## src/rtl/ped_crossing_if.sv

```systemverilog
// ped_crossing_if: pedestrian endpoint signals between the road/button side and the crossing unit
interface ped_crossing_if;
  logic       button_raw;
  logic       road_red;
  logic       ped_request;
  logic       walk_lamp;
  logic       dont_walk_lamp;
  logic [6:0] walk_remaining;
  logic [2:0] ped_state;
  logic [7:0] wait_cycles;
  logic       abort_pulse;
  modport master (
    output button_raw, road_red,
    input  ped_request, walk_lamp, dont_walk_lamp, walk_remaining, ped_state, wait_cycles, abort_pulse
  );
  modport slave (
    input  button_raw, road_red,
    output ped_request, walk_lamp, dont_walk_lamp, walk_remaining, ped_state, wait_cycles, abort_pulse
  );
endinterface

```

## src/rtl/ped_crossing_unit.sv

```systemverilog
// ped_crossing_unit: debounced pedestrian request plus WALK / flashing DON'T WALK sequencing for one road
module ped_crossing_unit #(
  parameter int unsigned DEBOUNCE_CYCLES = 2,
  parameter int unsigned WALK_TIME       = 20,
  parameter int unsigned CLEAR_TIME      = 10,
  parameter int unsigned LOCKOUT_TIME    = 5
) (
  input logic             clk,
  input logic             rst_n,
  ped_crossing_if.slave   bus
);
  typedef enum logic [2:0] {
    IDLE      = 3'd0,
    REQUESTED = 3'd1,
    WALK      = 3'd2,
    CLEARANCE = 3'd3,
    LOCKOUT   = 3'd4
  } state_e;
  state_e     state_q, state_d;
  logic       s1_q, s2_q, db_q, db_prev_q, red_prev_q;
  logic [3:0] cnt_q;
  logic [6:0] timer_q, timer_d;
  logic [7:0] wait_q, wait_d;
  logic       pending_q, pending_d, flash_q, flash_d, abort_q, abort_d;
  logic       press, red_rise, abort;
  assign press    = db_q & ~db_prev_q;
  assign red_rise = bus.road_red & ~red_prev_q;
  assign abort    = (state_q == WALK || state_q == CLEARANCE) && !bus.road_red;
  // Synchronise the button, debounce its level and remember last-cycle values for edge detection
  always_ff @(posedge clk or negedge rst_n) begin
    if (!rst_n) begin
      s1_q       <= 1'b0;
      s2_q       <= 1'b0;
      db_q       <= 1'b0;
      db_prev_q  <= 1'b0;
      cnt_q      <= 4'd0;
      red_prev_q <= 1'b0;
    end else begin
      s1_q       <= bus.button_raw;
      s2_q       <= s1_q;
      db_prev_q  <= db_q;
      red_prev_q <= bus.road_red;
      if (s2_q == db_q) cnt_q <= 4'd0;
      else if (cnt_q == 4'(DEBOUNCE_CYCLES - 1)) begin
        db_q  <= s2_q;
        cnt_q <= 4'd0;
      end else cnt_q <= cnt_q + 4'd1;
    end
  end
  // Crossing state, phase timer, wait counter and pending-press bookkeeping
  always_ff @(posedge clk or negedge rst_n) begin
    if (!rst_n) begin
      state_q   <= IDLE;
      timer_q   <= 7'd0;
      wait_q    <= 8'd0;
      pending_q <= 1'b0;
      flash_q   <= 1'b0;
      abort_q   <= 1'b0;
    end else begin
      state_q   <= state_d;
      timer_q   <= timer_d;
      wait_q    <= wait_d;
      pending_q <= pending_d;
      flash_q   <= flash_d;
      abort_q   <= abort_d;
    end
  end
  // Next-state logic; a red drop during WALK/CLEARANCE overrides everything and returns to IDLE
  always_comb begin
    state_d   = state_q;
    timer_d   = timer_q;
    wait_d    = wait_q;
    pending_d = pending_q;
    flash_d   = flash_q;
    abort_d   = 1'b0;
    case (state_q)
      IDLE: begin
        if (press) begin
          state_d = REQUESTED;
          wait_d  = 8'd0;
        end
      end
      REQUESTED: begin
        wait_d = (wait_q == 8'hff) ? wait_q : wait_q + 8'd1;
        if (red_rise) begin
          state_d = WALK;
          timer_d = 7'(WALK_TIME);
        end
      end
      WALK: begin
        timer_d = timer_q - 7'd1;
        if (timer_q == 7'd1) begin
          state_d = CLEARANCE;
          timer_d = 7'(CLEAR_TIME);
          flash_d = 1'b1;
        end
      end
      CLEARANCE: begin
        flash_d   = ~flash_q;
        pending_d = pending_q | press;
        timer_d   = timer_q - 7'd1;
        if (timer_q == 7'd1) begin
          state_d = LOCKOUT;
          timer_d = 7'(LOCKOUT_TIME);
        end
      end
      LOCKOUT: begin
        pending_d = pending_q | press;
        timer_d   = timer_q - 7'd1;
        if (timer_q == 7'd1) begin
          state_d   = (pending_q | press) ? REQUESTED : IDLE;
          wait_d    = (pending_q | press) ? 8'd0 : wait_q;
          pending_d = 1'b0;
          timer_d   = 7'd0;
        end
      end
      default: begin
        state_d   = IDLE;
        timer_d   = 7'd0;
        pending_d = 1'b0;
      end
    endcase
    if (abort) begin
      state_d   = IDLE;
      timer_d   = 7'd0;
      pending_d = 1'b0;
      abort_d   = 1'b1;
    end
  end
  assign bus.ped_request    = state_q == REQUESTED;
  assign bus.walk_lamp      = state_q == WALK;
  assign bus.dont_walk_lamp = (state_q == CLEARANCE) ? flash_q : state_q != WALK;
  assign bus.walk_remaining = timer_q;
  assign bus.ped_state      = state_q;
  assign bus.wait_cycles    = wait_q;
  assign bus.abort_pulse    = abort_q;
endmodule
```

## src/flat_wrapper.sv

```systemverilog
// flat-port wrapper written by rule: the top's interface ports become plain ports
module ped_crossing_unit_flat 
#(
  parameter int unsigned DEBOUNCE_CYCLES = 2,
  parameter int unsigned WALK_TIME       = 20,
  parameter int unsigned CLEAR_TIME      = 10,
  parameter int unsigned LOCKOUT_TIME    = 5
)
  (clk, rst_n, bus_button_raw, bus_road_red, bus_ped_request, bus_walk_lamp, bus_dont_walk_lamp, bus_walk_remaining, bus_ped_state, bus_wait_cycles, bus_abort_pulse);
  ped_crossing_if bus_i ();
  input logic clk;
  input logic rst_n;
  input wire logic [$bits(bus_i.button_raw)-1:0] bus_button_raw;
  input wire logic [$bits(bus_i.road_red)-1:0] bus_road_red;
  output wire logic [$bits(bus_i.ped_request)-1:0] bus_ped_request;
  output wire logic [$bits(bus_i.walk_lamp)-1:0] bus_walk_lamp;
  output wire logic [$bits(bus_i.dont_walk_lamp)-1:0] bus_dont_walk_lamp;
  output wire logic [$bits(bus_i.walk_remaining)-1:0] bus_walk_remaining;
  output wire logic [$bits(bus_i.ped_state)-1:0] bus_ped_state;
  output wire logic [$bits(bus_i.wait_cycles)-1:0] bus_wait_cycles;
  output wire logic [$bits(bus_i.abort_pulse)-1:0] bus_abort_pulse;
  assign bus_i.button_raw = bus_button_raw;
  assign bus_i.road_red = bus_road_red;
  assign bus_ped_request = bus_i.ped_request;
  assign bus_walk_lamp = bus_i.walk_lamp;
  assign bus_dont_walk_lamp = bus_i.dont_walk_lamp;
  assign bus_walk_remaining = bus_i.walk_remaining;
  assign bus_ped_state = bus_i.ped_state;
  assign bus_wait_cycles = bus_i.wait_cycles;
  assign bus_abort_pulse = bus_i.abort_pulse;
  ped_crossing_unit #(.DEBOUNCE_CYCLES(DEBOUNCE_CYCLES), .WALK_TIME(WALK_TIME), .CLEAR_TIME(CLEAR_TIME), .LOCKOUT_TIME(LOCKOUT_TIME)) u_core (.clk(clk), .rst_n(rst_n), .bus(bus_i));
endmodule
```

## config.mk

```make
export PLATFORM = asap7
export DESIGN_NAME = ped_crossing_unit_flat
export DESIGN_NICKNAME = d
export VERILOG_FILES = /design/src/rtl/ped_crossing_if.sv /design/src/rtl/ped_crossing_unit.sv /design/src/flat_wrapper.sv
export SDC_FILE = /design/constraint.sdc
export NUM_CORES = 1
export LEC_CHECK = 0
export ABC_CLOCK_PERIOD_IN_PS = 305
export BUFFER_PORTS_ARGS = -buffer_cell BUFx2_ASAP7_75t_R
export CAP_MARGIN = 20
export CELL_PAD_IN_SITES_DETAIL_PLACEMENT = 1
export CELL_PAD_IN_SITES_GLOBAL_PLACEMENT = 1
export CORE_MARGIN = 2
export CORE_UTILIZATION = 25
export CORNER = BC
export DETAILED_ROUTE_END_ITERATION = 8
export GPL_ROUTABILITY_DRIVEN = 0
export GPL_TIMING_DRIVEN = 0
export PLACE_DENSITY = 0.55
export SLEW_MARGIN = 10
export SYNTH_ARGS = -nofsm -noshare
export SYNTH_HDL_FRONTEND = slang
export SYNTH_SLANG_ARGS = --single-unit
```

## constraint.sdc

```tcl
# times in ps, capacitances in fF
create_clock -name clk -period 305 [get_ports clk]
set_clock_uncertainty 15 [all_clocks]
set_input_delay 91.5 -clock clk [delete_from_list [all_inputs] [get_ports clk]]
set_output_delay 91.5 -clock clk [all_outputs]
set_load 5 [all_outputs]
```

## asap7_excerpts/config.mk

```make
# Some lines of asap7/config.mk
# A value set with ?= is a default, which the design's own settings replace.
export DONT_USE_CELLS          = *x1p*_ASAP7* *xp*_ASAP7*
export DONT_USE_CELLS          += SDF* ICG*
export IO_PLACER_H             ?= M4
export IO_PLACER_V             ?= M5
export PLACE_DENSITY ?= 0.60
export MIN_ROUTING_LAYER       ?= M2
export MIN_CLK_ROUTING_LAYER   ?= M4
export MAX_ROUTING_LAYER       ?= M7
```

## asap7_excerpts/tech.lef

```lef
# Some lines of asap7/lef/asap7_tech_1x_201209.lef
LAYER M2
  TYPE ROUTING ;
  DIRECTION HORIZONTAL ;
  WIDTH 0.018 ;
  PITCH 0.045 0.036 ;
END M2
LAYER M3
  TYPE ROUTING ;
  DIRECTION VERTICAL ;
  PITCH 0.036 ;
  WIDTH 0.018 ;
END M3
LAYER M4
  TYPE ROUTING ;
  DIRECTION HORIZONTAL ;
  PITCH 0.048 ;
  WIDTH 0.024 ;
END M4
LAYER M5
  TYPE ROUTING ;
  DIRECTION VERTICAL ;
  PITCH 0.048 ;
  WIDTH 0.024 ;
END M5
LAYER M6
  TYPE ROUTING ;
  DIRECTION HORIZONTAL ;
  PITCH 0.064 ;
  WIDTH 0.032 ;
END M6
LAYER M7
  TYPE ROUTING ;
  DIRECTION VERTICAL ;
  PITCH 0.064 ;
  WIDTH 0.032 ;
  TYPE ROUTING ;
  DIRECTION VERTICAL ;
END M7
# Some lines of asap7/lef/asap7sc7p5t_28_R_1x_220121a.lef
SITE asap7sc7p5t
  CLASS CORE ;
  SIZE 0.054 BY 0.270 ;
END asap7sc7p5t
```

## asap7_excerpts/setRC.tcl

```tcl
# Some lines of asap7/setRC.tcl
# kohm/um and fF/um, for estimates until the routed wires are extracted.
set_layer_rc -layer M2 -resistance 4.62311E-02 -capacitance 1.84542E-01
set_layer_rc -layer M3 -resistance 3.63251E-02 -capacitance 1.53955E-01
set_layer_rc -layer M4 -resistance 2.03083E-02 -capacitance 1.89434E-01
set_layer_rc -layer M5 -resistance 1.93005E-02 -capacitance 1.71593E-01
set_layer_rc -layer M6 -resistance 1.18619E-02 -capacitance 1.76146E-01
set_layer_rc -layer M7 -resistance 1.25311E-02 -capacitance 1.47030E-01
set_wire_rc -signal -resistance 3.23151E-02 -capacitance 1.73323E-01
set_wire_rc -clock -resistance 5.13971E-02 -capacitance 1.44549E-01
```

## asap7_excerpts/cells.lib

```liberty
/* An excerpt, not the whole library; the values are those that the flow read. It holds, for a
   selection of cell families, the type with the most total area after synthesis of the first run.
   Some cells of the worst setup path after layout of the first run are included. Delay tables are
   given for some arcs of that path, cut to the rows and columns near its slews and loads. The other
   tables are samples, cut to their first index points. Units and nominal conditions, the same in
   each file, are given once. Other cells, attributes and tables are omitted. */
/* asap7/lib/NLDM/asap7sc7p5t_AO_RVT_FF_nldm_211120.lib.gz */
library (asap7sc7p5t_AO_RVT_FF_nldm_211120) {
  delay_model : table_lookup;
  capacitive_load_unit (1,ff);
  leakage_power_unit : "1pW";
  time_unit : "1ps";
  voltage_unit : "1V";
  nom_temperature : 0;
  nom_voltage : 0.77;
  operating_conditions (PVT_0P77V_0C) {
    process : 1;
    temperature : 0;
    voltage : 0.77;
  }
  cell (AO21x1_ASAP7_75t_R) {
    area : 0.08748;
    leakage_power () {
      value : 82.0151;
    }
    pin (Y) {
      direction : output;
      function : "(A1 * A2) + (B)";
      max_capacitance : 46.08;
    }
    pin (A1) {
      direction : input;
      capacitance : 0.620008;
    }
    pin (A2) {
      direction : input;
      capacitance : 0.634173;
    }
    pin (B) {
      direction : input;
      capacitance : 0.634463;
    }
  }
}
/* asap7/lib/NLDM/asap7sc7p5t_INVBUF_RVT_FF_nldm_220122.lib.gz */
library (asap7sc7p5t_INVBUF_RVT_FF_nldm_211120) {
  lu_table_template (delay_template_7x7_x1) {
    variable_1 : input_net_transition;
    variable_2 : total_output_net_capacitance;
  }
  cell (BUFx8_ASAP7_75t_R) {
    area : 0.17496;
    pin (Y) {
      direction : output;
      function : "A";
      max_capacitance : 368.64;
      timing () {
        related_pin : "A";
        timing_sense : positive_unate;
        timing_type : combinational;
        cell_rise (delay_template_7x7_x1) {
          index_1 ("10, 20");
          index_2 ("5.76, 11.52");
          values ( \
            "18.8749, 21.5796", \
            "21.9483, 24.6148" \
          );
        }
      }
    }
    pin (A) {
      direction : input;
      capacitance : 0.938203;
    }
  }
  cell (INVx1_ASAP7_75t_R) {
    area : 0.04374;
    leakage_power () {
      value : 32.6162;
    }
    pin (Y) {
      direction : output;
      function : "!A";
      max_capacitance : 46.08;
    }
    pin (A) {
      direction : input;
      capacitance : 0.683716;
    }
  }
  cell (INVx2_ASAP7_75t_R) {
    area : 0.05832;
    pin (Y) {
      direction : output;
      function : "!A";
      max_capacitance : 92.16;
      timing () {
        related_pin : "A";
        timing_sense : negative_unate;
        timing_type : combinational;
        cell_rise (delay_template_7x7_x1) {
          index_1 ("10, 20, 40");
          index_2 ("1.44, 2.88, 5.76");
          values ( \
            "6.27745, 8.52927, 12.3304", \
            "8.25895, 11.2629, 15.8389", \
            "10.978, 14.9511, 21.1601" \
          );
        }
      }
    }
    pin (A) {
      direction : input;
      capacitance : 1.32045;
    }
  }
}
/* asap7/lib/NLDM/asap7sc7p5t_OA_RVT_FF_nldm_211120.lib.gz */
library (asap7sc7p5t_OA_RVT_FF_nldm_211120) {
  cell (OA21x2_ASAP7_75t_R) {
    area : 0.10206;
    leakage_power () {
      value : 118.393;
    }
    pin (Y) {
      direction : output;
      function : "(A1 * B) + (A2 * B)";
      max_capacitance : 92.16;
    }
    pin (A1) {
      direction : input;
      capacitance : 0.618357;
    }
    pin (A2) {
      direction : input;
      capacitance : 0.64849;
    }
    pin (B) {
      direction : input;
      capacitance : 0.636321;
    }
  }
}
/* asap7/lib/NLDM/asap7sc7p5t_SIMPLE_RVT_FF_nldm_211120.lib.gz */
library (asap7sc7p5t_SIMPLE_RVT_FF_nldm_250407) {
  lu_table_template (delay_template_7x7) {
    variable_1 : input_net_transition;
    variable_2 : total_output_net_capacitance;
  }
  cell (OR3x1_ASAP7_75t_R) {
    area : 0.08748;
    pin (Y) {
      direction : output;
      function : "(A) + (B) + (C)";
      max_capacitance : 46.08;
      timing () {
        related_pin : "C";
        timing_sense : positive_unate;
        timing_type : combinational;
        cell_fall (delay_template_7x7) {
          index_1 ("10, 20, 40");
          index_2 ("1.44, 2.88, 5.76");
          values ( \
            "23.1986, 27.4568, 34.8433", \
            "24.8895, 29.1497, 36.5426", \
            "27.5249, 31.9081, 39.4055" \
          );
        }
      }
    }
    pin (A) {
      direction : input;
      capacitance : 0.653695;
    }
    pin (B) {
      direction : input;
      capacitance : 0.613187;
    }
    pin (C) {
      direction : input;
      capacitance : 0.646268;
    }
  }
}
/* asap7/lib/NLDM/asap7sc7p5t_SEQ_RVT_FF_nldm_220123.lib */
library (asap7sc7p5t_SEQ_RVT_FF_nldm_220123) {
  lu_table_template (delay_template_7x7) {
    variable_1 : input_net_transition;
    variable_2 : total_output_net_capacitance;
  }
  power_lut_template (passive_power_template_7x1) {
    variable_1 : input_transition_time;
  }
  cell (DFFASRHQNx1_ASAP7_75t_R) {
    area : 0.37908;
    leakage_power () {
      value : 190.671;
    }
    pin (QN) {
      direction : output;
      function : "IQN";
      max_capacitance : 46.08;
      timing () {
        related_pin : "CLK";
        timing_sense : non_unate;
        timing_type : rising_edge;
        cell_rise (delay_template_7x7) {
          index_1 ("20, 40");
          index_2 ("0.72, 1.44");
          values ( \
            "41.1668, 44.7092", \
            "45.1073, 48.6359" \
          );
        }
      }
    }
    pin (CLK) {
      direction : input;
      capacitance : 0.503152;
      internal_power () {
        when : "(!D * !RESETN * !SETN * !QN)";
        rise_power (passive_power_template_7x1) {
          index_1 ("5, 10, 20");
          values ( \
            "0.3345, 0.32966, 0.324972" \
          );
        }
      }
    }
    pin (D) {
      direction : input;
      capacitance : 0.623429;
    }
    pin (RESETN) {
      direction : input;
      capacitance : 0.802909;
    }
    pin (SETN) {
      direction : input;
      capacitance : 1.16446;
    }
    ff (IQN,IQNN) {
      clear : "!SETN";
      clocked_on : "CLK";
      next_state : "!D";
      preset : "!RESETN";
    }
  }
}
```

* Word level (Yosys, flattened, before mapping)
Index checks and enable logic that the tools add are counted.
Widths: inputs -> output; s select.
** Word-level totals
- Bits in registers :: 30
- Latch bits :: 0
- Bits in writable memories :: 0
- Bits in read-only memories :: 0
- Input bits :: 4
- Output and inout port bits :: 22
- Logic and storage cells :: 83
- Memories kept :: 0
** Operators by class
- Add/subtract/negate cells :: 3
- Multipliers :: 0
- Divide/modulo/power cells :: 0
- $lt $le $gt $ge :: 0
- Equality and inequality tests :: 21
- Shift operators :: 0
- Muxes and demuxes :: 28
- Bitwise operators :: 7
- Reductions and logical operators :: 12
** Operators with widths (number)
- $mux 7 :: 5
- $pmux 7 s5 :: 1
- $mux 8 :: 4
- $pmux 8 s3 :: 1
- $mux 3 :: 6
- $ne 3x1->1 const B :: 5
- $pmux 3 s5 :: 1
- $ne 2x1->1 const B :: 6
- $reduce_and 5->1 :: 2
- $add 8x1->8 const B :: 1
- $eq 8x8->1 const B :: 1
- $mux 4 :: 2
- $eq 7x1->1 const B :: 1
- $sub 7x1->7 const B :: 1
- $eq 3x2->1 const B :: 2
- $mux 1 :: 6
- $reduce_and 2->1 :: 3
- $add 4x1->4 const B :: 1
- $eq 4x1->1 const B :: 1
- $not 1->1 :: 4
- $eq 3x1->1 const B :: 1
- $eq 3x3->1 const B :: 1
- $logic_not 3->1 :: 1
- $ne 3x2->1 const B :: 1
- other kinds (12) :: 13

* Logic depth before layout (Yosys ltp)
Gate-level depths: netlist of the first run.
- Depth after elaboration :: 7
- Depth in mapped cells :: 7
- Mapped depth without buffers :: 6

* Worst setup path after synthesis of the first run
Ideal clock, no wire load.
- Path type :: reg-to-output
- From :: register u_core.state_q[1], in the netlist u_core.bus.ped_state[1]
- To :: output bus_ped_request
- Arrival time :: 127.0 ps
- Data required time :: 198.5 ps
- Setup slack :: 71.5 ps
- Cell stages (with the launch flop) :: 5
- Buffers on the path :: 1
- Cell sequence :: DFFASRHQNx1 -> BUFx8 -> INVx2 -> OR3x1 -> INVx2
** On the way
- Word-level cells in the longest chain between the ends :: 1
** RTL lines
- start, declared :: RTL line ped_crossing_unit.sv:19 : state_e state_q, state_d;
- start signal, assigned :: RTL line ped_crossing_unit.sv:60 : state_q <= state_d;
- $eq 3x1->1 :: RTL line ped_crossing_unit.sv:130 : assign bus.ped_request = state_q == REQUESTED;
- end, declared :: RTL line flat_wrapper.sv:15 : output wire logic [$bits(bus_i.ped_request)-1:0] bus_ped_request;
Every way passes these cells.

* Final worst setup path of the first run
Ends and elaborated chain as after synthesis.

* The excerpt's cells in the synthesized netlist of the first run
** Cells by type
- DFFASRHQNx1 :: number 30, area of all instances 11.372 µm²
- AO21x1 :: number 21, area of all instances 1.837 µm²
- OA21x2 :: number 11, area of all instances 1.123 µm²
- INVx1 :: number 24, area of all instances 1.050 µm²
- OR3x1 :: number 9, area of all instances 0.787 µm²
- INVx2 :: number 5, area of all instances 0.292 µm²
- BUFx8 :: number 1, area of all instances 0.175 µm²
- types not in the excerpt (30) :: number 91, area of all instances 10.264 µm²
- all cells :: number 192, area of all instances 26.900 µm²

* Worst setup path after layout of the first run, arc by arc
Extracted parasitics: loads include the wires, and delays are computed at the effective capacitance, not at the whole load.
** Start of the path
- Path type :: reg-to-output
- Launch clock arrival :: 36.4 ps
** Arc by arc
- DFFASRHQNx1 :: timing arc CLK to QN, edge in and out rise to rise, input wire delay 0.0 ps, input slew 21.4 ps, load capacitance 1.08 fF, arc delay 43.2 ps, arrival at the output 79.5 ps
- BUFx8 :: timing arc A to Y, edge in and out rise to rise, input wire delay 0.1 ps, input slew 15.7 ps, load capacitance 8.20 fF, arc delay 21.2 ps, arrival at the output 100.8 ps
- INVx2 :: timing arc A to Y, edge in and out rise to fall, input wire delay 1.6 ps, input slew 13.6 ps, load capacitance 7.02 fF, arc delay 13.5 ps, arrival at the output 116.0 ps
- OR3x1 :: timing arc C to Y, edge in and out fall to fall, input wire delay 0.4 ps, input slew 20.7 ps, load capacitance 3.77 fF, arc delay 31.3 ps, arrival at the output 147.8 ps
- INVx2 :: timing arc A to Y, edge in and out fall to rise, input wire delay 0.3 ps, input slew 24.4 ps, load capacitance 4.21 fF, arc delay 14.1 ps, arrival at the output 162.1 ps
- BUFx2 :: timing arc A to Y, edge in and out rise to rise, input wire delay 0.8 ps, input slew 19.1 ps, load capacitance 5.17 fF, arc delay 22.1 ps, arrival at the output 185.0 ps
** At the end point
- Arrival time :: 185.7 ps
- Data required time :: 198.5 ps
- Setup slack :: 12.8 ps

==> out/metrics.yaml, run 1 <==
fp.coreArea_um2: 103
critPathRequiredTime_ps: 199
setup_violations: 0
mostFrequentLayoutCells: "BUFx2 (34), DFFASRHQNx1 (30), TIEHIx1 (30)"
critPathKind: "register to output port"
crit_path_end_kind: "output port"
p_leak_uw: 0.0162
startpoint_type: "register"
finalHoldViolCount: 0
ys_seq_area_frac: 0.423
path_depth: 5
ir_worst_vdd_uv: 4360
cp_cell_sequence: "BUFx8 -> INVx2 -> OR3x1 -> INVx2 -> BUFx2"
drt_wl_total_um: 564
ys.flop_type: "DFFASRHQNx1"
rsz0062_at_grt: "false"
nets: 260
r2r-start: "u_core.bus.walk_remaining[1]$_DFFE_PN0P_"
cp.arrival_ps: 186
r2r_slack_ps: 61
cts_tree: "built"
use_m3: 0.0695
crit_path_end: "bus_ped_request"
tns_ps: 0
gr-usage-m2: 0.0674
yosysWarnings: 1
grt_usage: 0.0331
clockBufferDepth: 2
numCtsBuffers: 5
busiest_layer: "M3"
row_count: 37
start_util: 0.261
drv_cap: 0
drive_gt1_frac: 0.335
ys_ff_latch: 30
syn_inst: 192
final_common_cell: "BUFx2"
grt-ovfl-total: 0
post_drt_wl_per_cell_um: 1.70
rr_endpoint: "u_core.bus.wait_cycles[2]$_DFFE_PN0P_"
m4_usage: 0.0153
ant_nets: 0
die_x_um: 14.4
vias_per_cell: 5.78
finalPower_uw: 929
io_pins: 26
port_buffers: 25
max_stage_delay_ps: 43
die_area_um2: 207
hold_class: "register to register"
worst_path_most_repeated_cell: "INVx2"
path_clk_slew_ps: 21
first_pass_iters: 3
grt_pass1_wl_um: 890
drv_slew: 0
syn_area_um2: 26.9
grt_pass1_vias: 1787
fmax_mhz: 3420
rr_worst_depth: 5
drt_iter0_markers: 68
cp.buffers_inverters: 4
critical_path.startpoint: "u_core.bus.ped_state[1]$_DFFE_PN0P_"
grt_max_degree: 31
insertion_delay_ps: 37
critPathMaxFanout: 9
status: "complete, no violations"
hpwl_um: 427
areaGrowthSynthToFinish_pct: 23.7
antenna_cells: 0
tightestPinTransition_ps: 107
route.detailed.drc: 0
p_per_area_nw_per_um2: 27900
hold_buffers: 0
vias: 1913
max_slew_margin: 0.666
die_h_um: 14.4
slowest_stage: "DFFASRHQNx1"
cts_sinks: 30
min_period_ps: 292
synth_cell_type_count: 37
timing.final.crit_share: 0.958
cts-root-buf: "BUFx2"
final_core_util: 0.323
htreeDepth: 2
async_flop_share: 1.00
synth.avg_cell_area_um2: 0.140
critical_path.top_delay_family: "buffers and inverters"
## Yosys cell counts (all sizes together), types with 2 or more instances
master	n	area, µm²
OR3	9	0.787
BUF	10	1.14
AO21	21	1.84
AND3	11	0.962
AOI21	4	0.467
AO32	2	0.233
OA21	11	1.12
INV	29	1.34
AND2	11	0.962
AOI211	2	0.350
XOR2	2	0.321
DFFASRHQN	30	11.4
OR2	3	0.262
NOR2	6	0.525
XNOR2	2	0.321
NAND2	13	1.20
OR4	5	0.525
AOI22	2	0.292
OAI21	6	0.700
NAND3	2	0.452
AO221	2	0.292
## routing by layer
| layer | up-vias | wire length (µm) |
|---|---|---|
| M7 | - | 0 |
| M6 | 0 | 0 |
| M5 | 0 | 10 |
| M4 | 23 | 37 |
| M3 | 69 | 293 |
| M2 | 1079 | 222 |
| M1 | 742 | - |
## power by group
| part | internal [µW] | total (µW) | switching [µW] |
|---|---|---|---|
| logic | 260 | 590 | 330 |
| clock network | 62.8 | 113 | 50.7 |
| registers | 184 | 226 | 41.9 |
## what timing repair did
action                     CTS  global route
setup buffers                0             3
resized for setup            0             1
setup endpoints to repair    0             1
## stage by stage
| step | instances | area [µm²] | setup WS [ps] | hold WS [ps] |
|---|---|---|---|---|
| finish | 331 | 33.3 | 12.8 | 16.6 |
| global route | 331 | 33.3 | 5.15 | 18.0 |
| CTS | 328 | 33.0 | 5.06 | 17.0 |
| detailed placement | 320 | 32.1 | 48.9 | 16.8 |
| global placement | 320 | 32.1 | 50.3 | 17.2 |
| floorplan | 221 | 28.2 | 71.5 | 15.8 |
## sequential cells by signal, summed over array words and instances, names as in the netlist
signal,count
u_core.bus.abort_pulse,1
u_core.bus.ped_state,3
u_core.bus.wait_cycles,8
u_core.bus.walk_remaining,7
u_core.cnt_q,4
u_core.db_prev_q,1
u_core.db_q,1
u_core.flash_q,1
u_core.pending_q,1
u_core.red_prev_q,1
u_core.s1_q,1
u_core.s2_q,1
## worst register-to-register path: cells and delay by family, from the launching register on
family | cells | stage delay, ps
compound gates | 3 | 115
simple gates | 2 | 38
flops | 1 | 63
## kinds of logic after synthesis
group / count (synthesis) / share of synthesized area
compound gates: 53 / 0.214
flops: 30 / 0.423
simple gates: 64 / 0.230
other cells: 1 / 0.00163
xor+xnor: 4 / 0.0238
buf+inv: 40 / 0.108
## layout make-up
type / instances / area (µm²)
clock buffers: 8 / 0.846
tie cells: 30 / 1.31
inverters: 30 / 1.78
flip-flops and latches: 30 / 11.4
fillers: 595 / 69.8
plain buffers: 10 / 1.15
repair buffers: 28 / 2.08
well taps: 74 / 2.16
multi-input cells: 121 / 12.6
## how the worst min path moves through the flow
stage / from / to / slack, ps / depth (start not counted)
2_1_floorplan: u_core.s1_q$_DFF_PN0_ / u_core.s2_q$_DFF_PN0_ / 16 / 1
3_3_place_gp: u_core.s1_q$_DFF_PN0_ / u_core.s2_q$_DFF_PN0_ / 17 / 1
3_5_place_dp: u_core.s1_q$_DFF_PN0_ / u_core.s2_q$_DFF_PN0_ / 17 / 1
4_1_cts: u_core.s1_q$_DFF_PN0_ / u_core.s2_q$_DFF_PN0_ / 17 / 1
5_1_grt: u_core.s1_q$_DFF_PN0_ / u_core.s2_q$_DFF_PN0_ / 18 / 1
6_report: u_core.s1_q$_DFF_PN0_ / u_core.s2_q$_DFF_PN0_ / 17 / 1
Power figures use the tool's default switching activity.
==> inputs of run 2 (changes only) <==
--- a/config.mk
+++ b/config.mk
@@ -15,7 +15,6 @@
 export CORNER = BC
 export DETAILED_ROUTE_END_ITERATION = 8
 export GPL_ROUTABILITY_DRIVEN = 0
-export GPL_TIMING_DRIVEN = 0
 export PLACE_DENSITY = 0.55
 export SLEW_MARGIN = 10
 export SYNTH_ARGS = -nofsm -noshare
==> out/metrics.yaml, run 2 (synthesis gave the netlist of run 1 again) <==
critPathMaxFanout: 7  # was 9
switching_share: 0.468  # was 0.454
die_h_um: 14.4  # unchanged
max_slew_margin: 0.671  # was 0.666
critical_path.startpoint: "u_core.bus.ped_state[2]$_DFFE_PN0P_"  # was u_core.bus.ped_state[1]$_DFFE_PN0P_
p_leak_uw: 0.0153  # was 0.0162 µW
ff_latch_area_um2: 11.4  # unchanged
ant_nets: 0  # unchanged
hold_class: "register to register"  # unchanged
die_area_um2: 207  # unchanged
timing.final.crit_share: 0.945  # was 0.958
vias: 1885  # was 1913
antenna_cells: 0  # unchanged
grt_max_degree: 31  # unchanged
vias_per_cell: 5.82  # was 5.78
grt_pass1_vias: 1795  # was 1787
ir_worst_vdd_uv: 4280  # was 4360 µV
row_count: 37  # unchanged
fmax_mhz: 3470  # was 3420 MHz
p_per_area_nw_per_um2: 27800  # was 27900 nW/µm²
fillCellCount: 592  # was 595
cts_setup_buffers: 0  # unchanged
tightestPinTransition_ps: 105  # was 107 ps
cts-root-buf: "BUFx2"  # unchanged
nets: 253  # was 260
hpwl_um: 431  # was 427 µm
start_util: 0.261  # unchanged
wl_m3_um: 282  # was 293 µm
pwr-share-comb: 0.582  # was 0.634
drt_iter0_markers: 40  # was 68
first_pass_iters: 2  # was 3
grt-ovfl-total: 0  # unchanged
critPathKind: "register to output port"  # unchanged
port_buffers: 25  # unchanged
cp.arrival_ps: 182  # was 186 ps
min_period_ps: 288  # was 292 ps
hold_buffers: 0  # unchanged
insertion_delay_ps: 38  # was 37 ps
die_x_um: 14.4  # unchanged
post_drt_wl_per_cell_um: 1.79  # was 1.70 µm
tns_ps: 0  # unchanged
seqPwrFrac: 0.288  # was 0.244
startpoint_type: "register"  # unchanged
intPower_uw: 478  # was 507 µW
crit_path_end_kind: "output port"  # unchanged
mostFrequentLayoutCells: "BUFx2 (31), DFFASRHQNx1 (30), TIEHIx1 (30)"  # was BUFx2 (34), DFFASRHQNx1 (30), TIEHIx1 (30)
power.switching_uw: 421  # was 422 µW
cts_sinks: 30  # unchanged
io_pins: 26  # unchanged
fp.coreArea_um2: 103  # unchanged
critPathRequiredTime_ps: 199  # about the same
path_clk_slew_ps: 22  # was 21 ps
cts_tree: "built"  # unchanged
grt_pass1_wl_um: 929  # was 890 µm
largest_reg_flops: 8  # unchanged
status: "complete, no violations"  # unchanged
r2r-start: "u_core.bus.ped_state[0]$_DFFE_PN0P_"  # was u_core.bus.walk_remaining[1]$_DFFE_PN0P_
drt_wl_total_um: 579  # was 564 µm
power_frac_clock: 0.129  # was 0.122
drv_slew: 0  # unchanged
route.detailed.drc: 0  # unchanged
hp-start: "u_core.s1_q$_DFF_PN0_"  # unchanged
drive_gt1_frac: 0.316  # was 0.335
multiInputGateArea_um2: 12.6  # unchanged
wl_m2_um: 244  # was 222 µm
finalPower_uw: 899  # was 929 µW
finalHoldViolCount: 0  # unchanged
rsz0062_at_grt: "false"  # unchanged
clockBufferDepth: 2  # unchanged
ctsResizeCount: 0  # unchanged
grt_usage: 0.0344  # was 0.0331
areaGrowthSynthToFinish_pct: 20.4  # was 23.7%
drv_cap: 0  # unchanged
wl_m4_um: 39  # was 37 µm
numCtsBuffers: 5  # unchanged
htreeDepth: 2  # unchanged
setup_violations: 0  # unchanged
final_common_cell: "BUFx2"  # unchanged
run 2: cell types whose count changed in the layout (fill, tap and decap cells not counted), sizes merged:
cell,previous run,this run
BUF,46,39
run 2: worst paths after layout:
path,cells past startpoint,slack (ps),end
max in group asynchronous,1,200,u_core.s1_q$_DFF_PN0_
min in group asynchronous,1,52,u_core.bus.wait_cycles[2]$_DFFE_PN0P_
min,1,17,u_core.s2_q$_DFF_PN0_
min reg2reg,1,17,u_core.s2_q$_DFF_PN0_
max reg2reg,6,59,u_core.bus.wait_cycles[2]$_DFFE_PN0P_
max,5,17,bus_ped_request
run 2: worst max-delay path, stage by stage, from the launching register on:
cell	delay, ps
DFFASRHQNx1	45
BUFx3	26
CKINVDCx16	8
OR3x1	24
INVx2	15
BUFx2	23
run 2: through the flow:
step	utilization	setup WS [ps]	cells	hold WS (ps)	area, µm²
after global routing	0.314	8.70	324	18.9	32.4
final	0.314	16.8	324	16.9	32.4
after global placement	0.306	61.2	316	17.2	31.5
after detailed placement	0.306	60.5	316	17.3	31.5
after floorplan	-	71.5	221	15.8	28.2
after CTS	0.314	15.4	324	17.7	32.4
run 2: per-layer routing:
metal / vias to the layer above / part of all wire / GRT usage
M3: 73 / 0.49 / 0.0668
M5: 0 / 0.022 / 0.00944
M7: - / 0 / 0
M6: 0 / 0 / 0
M4: 23 / 0.067 / 0.0158
M1: 727 / - / -
M2: 1062 / 0.42 / 0.0757
run 2: power groups by stage:
stage,logic [µW],registers [µW],clock network (µW)
finish,523,259,116
CTS,530,259,119
detailed placement,527,263,0
global route,552,264,123
floorplan,488,226,0
global placement,530,263,0
run 2: area by class of cell:
type | instances | share of cell area
tie cells | 30 | 0.0405
flip-flops and latches | 30 | 0.351
repair buffers | 31 | 0.0725
multi-input cells | 121 | 0.388
inverters | 30 | 0.0549
well taps | 74 | 0.0666
clock buffers | 8 | 0.0261
==> inputs of run 3 (changes only) <==
--- a/config.mk
+++ b/config.mk
@@ -6,7 +6,6 @@
 export NUM_CORES = 1
 export LEC_CHECK = 0
 export ABC_CLOCK_PERIOD_IN_PS = 305
-export BUFFER_PORTS_ARGS = -buffer_cell BUFx2_ASAP7_75t_R
 export CAP_MARGIN = 20
 export CELL_PAD_IN_SITES_DETAIL_PLACEMENT = 1
 export CELL_PAD_IN_SITES_GLOBAL_PLACEMENT = 1
@@ -14,8 +13,9 @@
 export CORE_UTILIZATION = 25
 export CORNER = BC
 export DETAILED_ROUTE_END_ITERATION = 8
+export DONT_BUFFER_PORTS = 1
 export GPL_ROUTABILITY_DRIVEN = 0
-export PLACE_DENSITY = 0.55
+export PLACE_DENSITY = 0.52
 export SLEW_MARGIN = 10
 export SYNTH_ARGS = -nofsm -noshare
 export SYNTH_HDL_FRONTEND = slang
==> out/metrics.yaml, run 3 (synthesis gave the netlist of run 1 again) <==
die_h_um: 14.4  # unchanged
drive_gt1_frac: 0.230  # was 0.316
r2r_slack_ps: 67  # was 59 ps
pre_cts_slack_ps: 54.3  # was 60.5 ps
htreeDepth: 2  # unchanged
cp.buffers_inverters: 1  # was 4
crit_path_end_kind: "output port"  # unchanged
cts-root-buf: "BUFx2"  # unchanged
die_area_um2: 207  # unchanged
p_leak_uw: 0.0134  # was 0.0153 µW
grt-ovfl-total: 0  # unchanged
grt_max_degree: 31  # unchanged
drv_cap: 0  # unchanged
ctsResizeCount: 0  # unchanged
largest_reg_flops: 8  # unchanged
fp.coreArea_um2: 103  # unchanged
path_depth: 3  # was 5
route.detailed.drc: 0  # unchanged
r2r-start: "u_core.bus.ped_state[0]$_DFFE_PN0P_"  # unchanged
max_stage_delay_ps: 75  # was 45 ps
fmax_mhz: 3430  # was 3470 MHz
grt_pass1_wl_um: 908  # was 929 µm
drt_wl_total_um: 584  # was 579 µm
placed_area_um2: 29.5  # was 31.5 µm²
hold_class: "register to register"  # unchanged
cts_sinks: 30  # unchanged
critPathMaxFanout: 9  # was 7
critical_path.startpoint: "u_core.bus.ped_state[2]$_DFFE_PN0P_"  # unchanged
ant_nets: 0  # unchanged
hpwl_um: 447  # was 431 µm
max_slew_margin: 0.756  # was 0.671
first_pass_iters: 2  # unchanged
grt_pass1_vias: 1677  # was 1795
path_clk_slew_ps: 19  # was 22 ps
ff_latch_area_um2: 11.4  # unchanged
areaGrowthSynthToFinish_pct: 11.7  # was 20.4%
row_count: 37  # unchanged
die_x_um: 14.4  # unchanged
m4_usage: 0.0217  # was 0.0158
stdcell_area_um2: 30.0  # was 32.4 µm²
cp.arrival_ps: 185  # was 182 ps
finalPower_uw: 813  # was 899 µW
cts_setup_buffers: 0  # unchanged
slowest_stage: "DFFASRHQNx1"  # unchanged
rr_worst_depth: 6  # unchanged
status: "complete, no violations"  # unchanged
antenna_cells: 0  # unchanged
finalHoldViolCount: 0  # unchanged
io_pins: 26  # unchanged
grt_usage: 0.0348  # was 0.0344
cts_tree: "built"  # unchanged
mostFrequentLayoutCells: "DFFASRHQNx1 (30), TIEHIx1 (30), INVx1 (24)"  # was BUFx2 (31), DFFASRHQNx1 (30), TIEHIx1 (30)
start_util: 0.261  # unchanged
setup_violations: 0  # unchanged
gr-usage-m2: 0.0702  # was 0.0757
critical_path.top_delay_family: "flip-flops"  # was buffers and inverters
vias_per_cell: 5.90  # was 5.82
ir_worst_vdd_uv: 4410  # was 4280 µV
critPathRequiredTime_ps: 199  # about the same
worst_path_most_repeated_cell: "AND2x2"
fillCellCount: 567  # was 592
busiest_layer: "M2"  # unchanged
worst_slack_ps: 13.5  # was 16.8 ps
insertion_delay_ps: 37  # was 38 ps
rr_endpoint: "u_core.bus.wait_cycles[1]$_DFFE_PN0P_"  # was u_core.bus.wait_cycles[2]$_DFFE_PN0P_
critPathKind: "register to output port"  # unchanged
vias: 1746  # was 1885
numCtsBuffers: 5  # unchanged
final_core_util: 0.292  # was 0.314
post_drt_wl_per_cell_um: 1.97  # was 1.79 µm
tns_ps: 0  # unchanged
startpoint_type: "register"  # unchanged
clockBufferDepth: 2  # unchanged
hold_buffers: 0  # unchanged
use_m3: 0.0660  # was 0.0668
timing.final.crit_share: 0.956  # was 0.945
crit_path_end: "bus_walk_lamp"  # was bus_ped_request
min_period_ps: 292  # was 288 ps
rsz0062_at_grt: "false"  # unchanged
tightestPinTransition_ps: 77.9  # was 105 ps
drv_slew: 0  # unchanged
multiInputGateArea_um2: 12.6  # unchanged
drt_iter0_markers: 87  # was 40
port_buffers: 0  # was 25
p_per_area_nw_per_um2: 27000  # was 27800 nW/µm²
nets: 226  # was 253
cp_cell_sequence: "BUFx3 -> AND2x2 -> AND2x2"  # was BUFx3 -> CKINVDCx16 -> OR3x1 -> INVx2 -> BUFx2
==> run 3: cell type report <==
type / count / share of cell area
Tie cell: 30 / 0.0437
Inverter: 30 / 0.0592
Timing Repair Buffer: 4 / 0.0116
Clock buffer: 7 / 0.0170
Multi-Input combinational cell: 121 / 0.418
Tap cell: 74 / 0.0718
Sequential cell: 30 / 0.378
==> run 3: worst register-to-register path: stages, from the launching register on <==
cell	delay [ps]
DFFASRHQNx1	72
INVx2	33
OR5x1	22
AOI211x1	29
BUFx3	29
AO21x1	18
NAND2x1	9
==> run 3: worst min path at each step <==
stage / startpoint / endpoint / slack [ps] / cells past startpoint
6_report: u_core.s1_q$_DFF_PN0_ / u_core.s2_q$_DFF_PN0_ / 17 / 1
5_1_grt: rst_n / u_core.bus.wait_cycles[6]$_DFFE_PN0P_ / 15 / 0
4_1_cts: u_core.s1_q$_DFF_PN0_ / u_core.s2_q$_DFF_PN0_ / 17 / 1
3_5_place_dp: u_core.s1_q$_DFF_PN0_ / u_core.s2_q$_DFF_PN0_ / 17 / 1
3_3_place_gp: u_core.s1_q$_DFF_PN0_ / u_core.s2_q$_DFF_PN0_ / 17 / 1
2_1_floorplan: u_core.s1_q$_DFF_PN0_ / u_core.s2_q$_DFF_PN0_ / 16 / 1
==> run 3: stage by stage <==
stage	cells	hold WS (ps)
after CTS	296	17.5
final	296	16.8
after global placement	289	17.2
after floorplan	221	15.8
after detailed placement	289	17.4
after global routing	296	15.3
==> run 3: where the power goes <==
part | total (µW) | switching [µW] | internal, µW | leakage, µW
logic | 459 | 264 | 195 | 0.00985
registers | 274 | 89.3 | 185 | 0.00327
clock network | 79.5 | 49.1 | 30.4 | 0.000304
total | 813 | 402 | 410 | 0.0134
==> run 3: routing by layer <==
layer,up-vias,wire (µm)
M7,-,0
M6,0,0
M5,0,27
M4,21,55
M3,73,271
M2,980,230
M1,672,-
